$ cat config.mk
export PLATFORM = asap7
export DESIGN_NAME = tile_spawner
export DESIGN_NICKNAME = d
export VERILOG_FILES = /design/src/rtl/game_2048_pkg.sv /design/src/rtl/lfsr16.sv /design/src/rtl/tile_spawner.sv
export SDC_FILE = /design/constraint.sdc
export NUM_CORES = 1
export LEC_CHECK = 0
export CORE_ASPECT_RATIO = 1.75
export CORE_MARGIN = 0.75
export CORE_UTILIZATION = 28
export CORNER = TC
export DETAILED_ROUTE_END_ITERATION = 10
export DONT_BUFFER_PORTS = 1
export PLACE_DENSITY = 0.48
export SLEW_MARGIN = 15
export SYNTH_ARGS = -nofsm -noshare
export SYNTH_HDL_FRONTEND = slang
export SYNTH_SLANG_ARGS = --single-unit
export TNS_END_PERCENT = 30
$ cat constraint.sdc
# times in ps, capacitances in fF
create_clock -name clk -period 710 [get_ports clk]
set_input_delay 71 -clock clk [delete_from_list [all_inputs] [get_ports clk]]
set_output_delay 71 -clock clk [all_outputs]
set_load 3 [all_outputs]
$ cat src/rtl/game_2048_pkg.sv
// Shared types and constants for the 2048 game datapath blocks.
package game_2048_pkg;

  localparam int GRID_N = 4;
  localparam int TILE_W = 12;

  typedef logic [TILE_W-1:0] tile_t;
  typedef tile_t [GRID_N-1:0][GRID_N-1:0] matrix_t;

  typedef enum logic [1:0] {
    SP_IDLE = 2'd0,
    SP_SCAN = 2'd1,
    SP_DONE = 2'd2
  } spawn_state_e;

  localparam tile_t TILE_TWO  = tile_t'(2);
  localparam tile_t TILE_FOUR = tile_t'(4);

endpackage

$ cat src/rtl/lfsr16.sv
// Free-running 16-bit Fibonacci LFSR, x^16+x^14+x^13+x^11.
// Shifts left; the feedback bit enters at q[0].
module lfsr16 #(
  parameter logic [15:0] SEED = 16'hACE1
) (
  input  logic        clk,
  input  logic        rst,
  output logic [15:0] q
);

  logic fb;
  assign fb = q[15] ^ q[13] ^ q[12] ^ q[10];

  // advance every cycle; reload seed on reset
  always_ff @(posedge clk) begin
    if (rst) q <= SEED;
    else     q <= {q[14:0], fb};
  end

  // an all-zero seed would lock the register at zero forever
  seed_nonzero_a : assert property (@(posedge clk) SEED != 16'h0000);

endmodule

$ cat src/rtl/tile_spawner.sv
// 2048 tile spawner: latches the post-move board, scans for an empty cell
// from a pseudo-random start index and inserts a new tile there.
// Optional macro TILE_SPAWNER_FOUR_EN: spawn a 4 instead of a 2 when
// lfsr[7:4] is zero at the write edge.
module tile_spawner
  import game_2048_pkg::*;
#(
  parameter int          TILE_W = 12,
  parameter logic [15:0] SEED   = 16'hACE1
) (
  input  logic                         clk,
  input  logic                         rst,
  input  logic                         enable,
  input  logic [3:0][3:0][TILE_W-1:0]  matrix,
  output logic [3:0][3:0][TILE_W-1:0]  spawned_matrix,
  output logic                         ready,
  output logic                         full
);

  localparam logic [1:0] ST_IDLE = SP_IDLE;
  localparam logic [1:0] ST_SCAN = SP_SCAN;
  localparam logic [1:0] ST_DONE = SP_DONE;

  logic [1:0]                        state;
  logic [3:0]                        idx;
  logic [3:0]                        cnt;
  logic [3:0][3:0][TILE_W-1:0]       copy;
  logic [3:0][3:0][TILE_W-1:0]       spawn_mat;
  logic [TILE_W-1:0]                 new_tile;
  logic [15:0]                       lfsr_q;
  logic                              cell_empty;

  lfsr16 #(.SEED(SEED)) u_lfsr (
    .clk (clk),
    .rst (rst),
    .q   (lfsr_q)
  );

`ifdef TILE_SPAWNER_FOUR_EN
  logic unused_lfsr_bits;
  assign unused_lfsr_bits = ^lfsr_q[15:8];
  assign new_tile = (lfsr_q[7:4] == 4'b0000) ? TILE_W'(TILE_FOUR) : TILE_W'(TILE_TWO);
`else
  logic unused_lfsr_bits;
  assign unused_lfsr_bits = ^lfsr_q[15:4];
  assign new_tile = TILE_W'(TILE_TWO);
`endif

  assign cell_empty = (copy[idx[3:2]][idx[1:0]] == '0);

  // latched board with the new tile dropped at the current scan index
  always_comb begin
    spawn_mat = copy;
    spawn_mat[idx[3:2]][idx[1:0]] = new_tile;
  end

  // request/scan/hold controller; one cell examined per cycle in SCAN
  always_ff @(posedge clk) begin
    if (rst) begin
      state          <= ST_IDLE;
      ready          <= 1'b0;
      full           <= 1'b0;
      spawned_matrix <= '0;
      copy           <= '0;
      idx            <= '0;
      cnt            <= '0;
    end else begin
      case (state)
        ST_IDLE: begin
          if (enable) begin
            copy  <= matrix;
            idx   <= lfsr_q[3:0];
            cnt   <= '0;
            state <= ST_SCAN;
          end
        end
        ST_SCAN: begin
          if (cell_empty) begin
            spawned_matrix <= spawn_mat;
            full           <= 1'b0;
            ready          <= 1'b1;
            state          <= ST_DONE;
          end else if (cnt == 4'd15) begin
            spawned_matrix <= copy;
            full           <= 1'b1;
            ready          <= 1'b1;
            state          <= ST_DONE;
          end else begin
            idx <= idx + 4'd1;
            cnt <= cnt + 4'd1;
          end
        end
        ST_DONE: begin
          // hold the result until the requester drops enable
          if (!enable) begin
            ready <= 1'b0;
            state <= ST_IDLE;
          end
        end
        default: state <= ST_IDLE;
      endcase
    end
  end

endmodule

==> impl_results.md <==
* Footprint of the multi-input gates at between 100 and 150 sq um
* Final setup violating endpoints at 0
* Status: finished clean
* Clk slew on worst S/H paths at 21 ps
* Peak Freq at 1.67 GHz
* Worst rel slew slack at 0.281
* Placer Congestion at 0.582
* Mapped Area at 255 sq um
* CTS sink cnt at 412
* Root buffer cell: BUFx8
* Async SR Flop Fraction at 0
* Min-Delay Path Class: in -> reg
* Area delta synth->final at 12.7%
* Logic pwr share at 0.338
* Setup crit end: spawned_matrix[176]$_SDFFE_PP0P_
* CTS tree: built
* Leakage at 255 nW
* Share of the synthesized area in the top cell type at 0.471
* Reg-to-Reg Start: idx[2]$_SDFFE_PP0P_
* Sequential share of the synthesized area at 0.471
* Most common cell in the netlist: DFFHQNx1
* Crit path from: idx[2]$_SDFFE_PP0P_
* Die ar. at 0.00101 sq mm
* Post-CTS Resized at 0
* Global-route wire length before repair at ~11000 um
* Commonest cells in the netlist: DFFHQNx1 (412), NAND2x1 (389), OA211x2 (386), INVx1 (228), BUFx2 (129)
* Final Power at around 2.4 mW
* Post-CTS Repair Setup Buffers at 0
* GR Overflow Total at 0
* Die height at around 41 um
* Num rows at 147
* I/O Pins at about 390
* Post-Layout Inst Area at 288 sq um
* #FFs+latches synth at 412
* Die width at 24.3 um
* WP data required at 796 ps
* Internal power at between 1.5 and 2 mW
* Area occupied by registers at 120 sq um
* Peak supply drop at 0.00202 V
* Antenna cells at 0
* Vias in the first global route at 16.0k
* Non-filler cells, final at 2386
* Tot GR Track Use at 0.0880
* Hold Violations, Final at 0
* Final HPWL DP at 5620 um
* Psw at just over 0.8 mW
* Port Buffer Count at 0
* Register-to-Register Path Depth at 10
* Share of layout cells above drive strength 1 at 0.409
* # fillers at between 4k and 5k
* Worst setup EP type: flip-flop
* Post-Syn Nets at 2062
* Cell count of the worst hold path at 2
* Placeable Area at 904 sq um
* Kind of critical path: reg -> reg
* Worst Skew at around 12 ps
* CP arrival at 685 ps
* Post-route DRC at 0
* Total CTS buffers at 23
* Worst-skew pair later-pin latency at 99 ps
* WL per Instance at ~3.2 um
* Final ANT Viol Nets at 0
* Starting density of the core at 0.282
* First-pass detailed-route iteration total at 5
* Power per cell area at roughly 8200 mW/mm^2
* Yosys top cell by area: DFFHQNx1
* R2r endpoint: spawned_matrix[176]$_SDFFE_PP0P_
* CTS H-Tree Depth at 1
* Vias per inst at 7.50
* Most used DFF post-synth: DFFHQNx1
* Largest cells by area after synthesis: DFFHQNx1 (47%), OA211x2 (18%), NAND2x1 (13%)
* RSZ-0062 raised after global routing: no
* Fin crit share at 0.844
* Part of the power in registers at 0.440
* Critical Path Start Type: flip-flop
* Warnings from Yosys at 1
* Via count at 17.9k
* Switching share of power at 0.348
* Fin Setup TNS at 0 ps
* Syn Inst Count at 1867
* CP max FO at 50
* Final net count at 2273
* Max_cap viols at 0
* Netlist cell types at 35
* 1st-iter DRT viols at 405
* Post-placement cell count at about 2k
* Worst Max-Slew Pin Slew at 230 ps
* Syn Area/Cell at 0.137 sq um
* Pin count of the biggest net entering global routing at about 150
* Power share of the clock group at 0.222
* Fin. max-slew vios at 0
* Minimum clock period at 599 ps
* R2R setup slack at 111 ps
* WL final at between 7000 and 8000 um
* Max clock buf depth at 3
* Post-Place Cell Area at 254 sq um
-- worst min path at each step --
stage                                start                      end  slack [ps]
floorplan           u_lfsr.q[9]$_SDFF_PP0_  u_lfsr.q[10]$_SDFF_PP1_          46
global placement    u_lfsr.q[9]$_SDFF_PP0_  u_lfsr.q[10]$_SDFF_PP1_          47
detailed placement  u_lfsr.q[6]$_SDFF_PP1_   u_lfsr.q[7]$_SDFF_PP1_          46
CTS                            matrix[138]   copy[138]$_SDFFE_PP0P_        0.02
global route                    matrix[40]    copy[40]$_SDFFE_PP0P_        -0.2
finish                         matrix[133]   copy[133]$_SDFFE_PP0P_           6
-- cell usage in the layout, fill, tap and decap left out, types with 5 or more instances in the layout --
master / n
INVx1: 227
AND2x2: 39
OR3x1: 47
DFFHQNx1: 410
AND5x1: 10
AND3x1: 31
NOR2x1: 17
OAI21x1: 5
BUFx2: 323
OA31x2: 5
AOI211x1: 19
AND4x1: 12
AOI21x1: 15
AO21x1: 17
AO211x2: 5
BUFx3: 14
BUFx16f: 20
OA21x2: 19
OR4x1: 15
OR2x2: 5
BUFx6f: 8
OA211x2: 386
NAND2x1: 389
AOI221x1: 12
-- metrics by stage --
| step | hold slack [ps] | util | worst slack [ps] |
|---|---|---|---|
| 6_report | 6.08 | 0.318 | 111 |
| 5_1_grt | -0.226 | 0.318 | 91.1 |
| 4_1_cts | 0.0203 | 0.314 | 123 |
| 3_5_place_dp | 46.0 | 0.281 | 125 |
| 3_3_place_gp | 46.6 | 0.281 | 128 |
| 2_1_floorplan | 45.7 | - | 319 |
-- power by group through the flow --
stage          sequential, mW  clock, mW  combinational [mW]
3_5_place_dp             1.06          0               0.742
2_1_floorplan            1.03          0               0.671
4_1_cts                  1.04      0.530               0.795
3_3_place_gp             1.06          0               0.739
5_1_grt                  1.04      0.550               0.839
6_report                 1.04      0.522               0.796
-- worst max-delay path: stages, from the launching register on --
cell	delay, ps
DFFHQNx3	96
BUFx3	75
AND3x1	48
AOI211x1	20
OR4x1	54
NAND2x1	15
AND5x1	44
AO31x2	74
BUFx6f	50
NAND2x1	15
OA211x2	39
-- routing by layer --
| layer | wire, um | GRT usage |
|---|---|---|
| M5 | 372 | 0.0275 |
| M2 | 2920 | 0.193 |
| M7 | 0 | 0 |
| M6 | 0 | 0 |
| M3 | 3620 | 0.177 |
| M4 | 744 | 0.0319 |
-- flip-flops by register name, indices dropped and copies added (netlist names) --
signal / flops
state: 2
u_lfsr.q: 16
full: 1
copy: 192
cnt: 4
idx: 4
ready: 1
spawned_matrix: 192
-- kinds of logic (layout without fill, tap and decap cells) --
logic type      after synthesis  count (layout)  share of synthesized area
xor+xnor                      4               4                    0.00251
compound gates              495             495                      0.237
simple gates                568             568                      0.199
flops                       412             412                      0.471
buf+inv                     388             613                     0.0912
-- layout make-up --
type,count,share of cell area
Clock buffer,35,0.0311
Clock inverter,4,0.00421
Inverter,230,0.0352
Multi-Input combinational cell,1067,0.389
Sequential cell,412,0.418
Tap cell,294,0.0298
Timing Repair Buffer,344,0.0933
-- repair_timing --
action | CTS | global route
setup endpoints to repair | 0 | 0
hold endpoints to repair | 197 | 44
hold buffers | 274 | 44
Power figures use the tool's default switching activity.
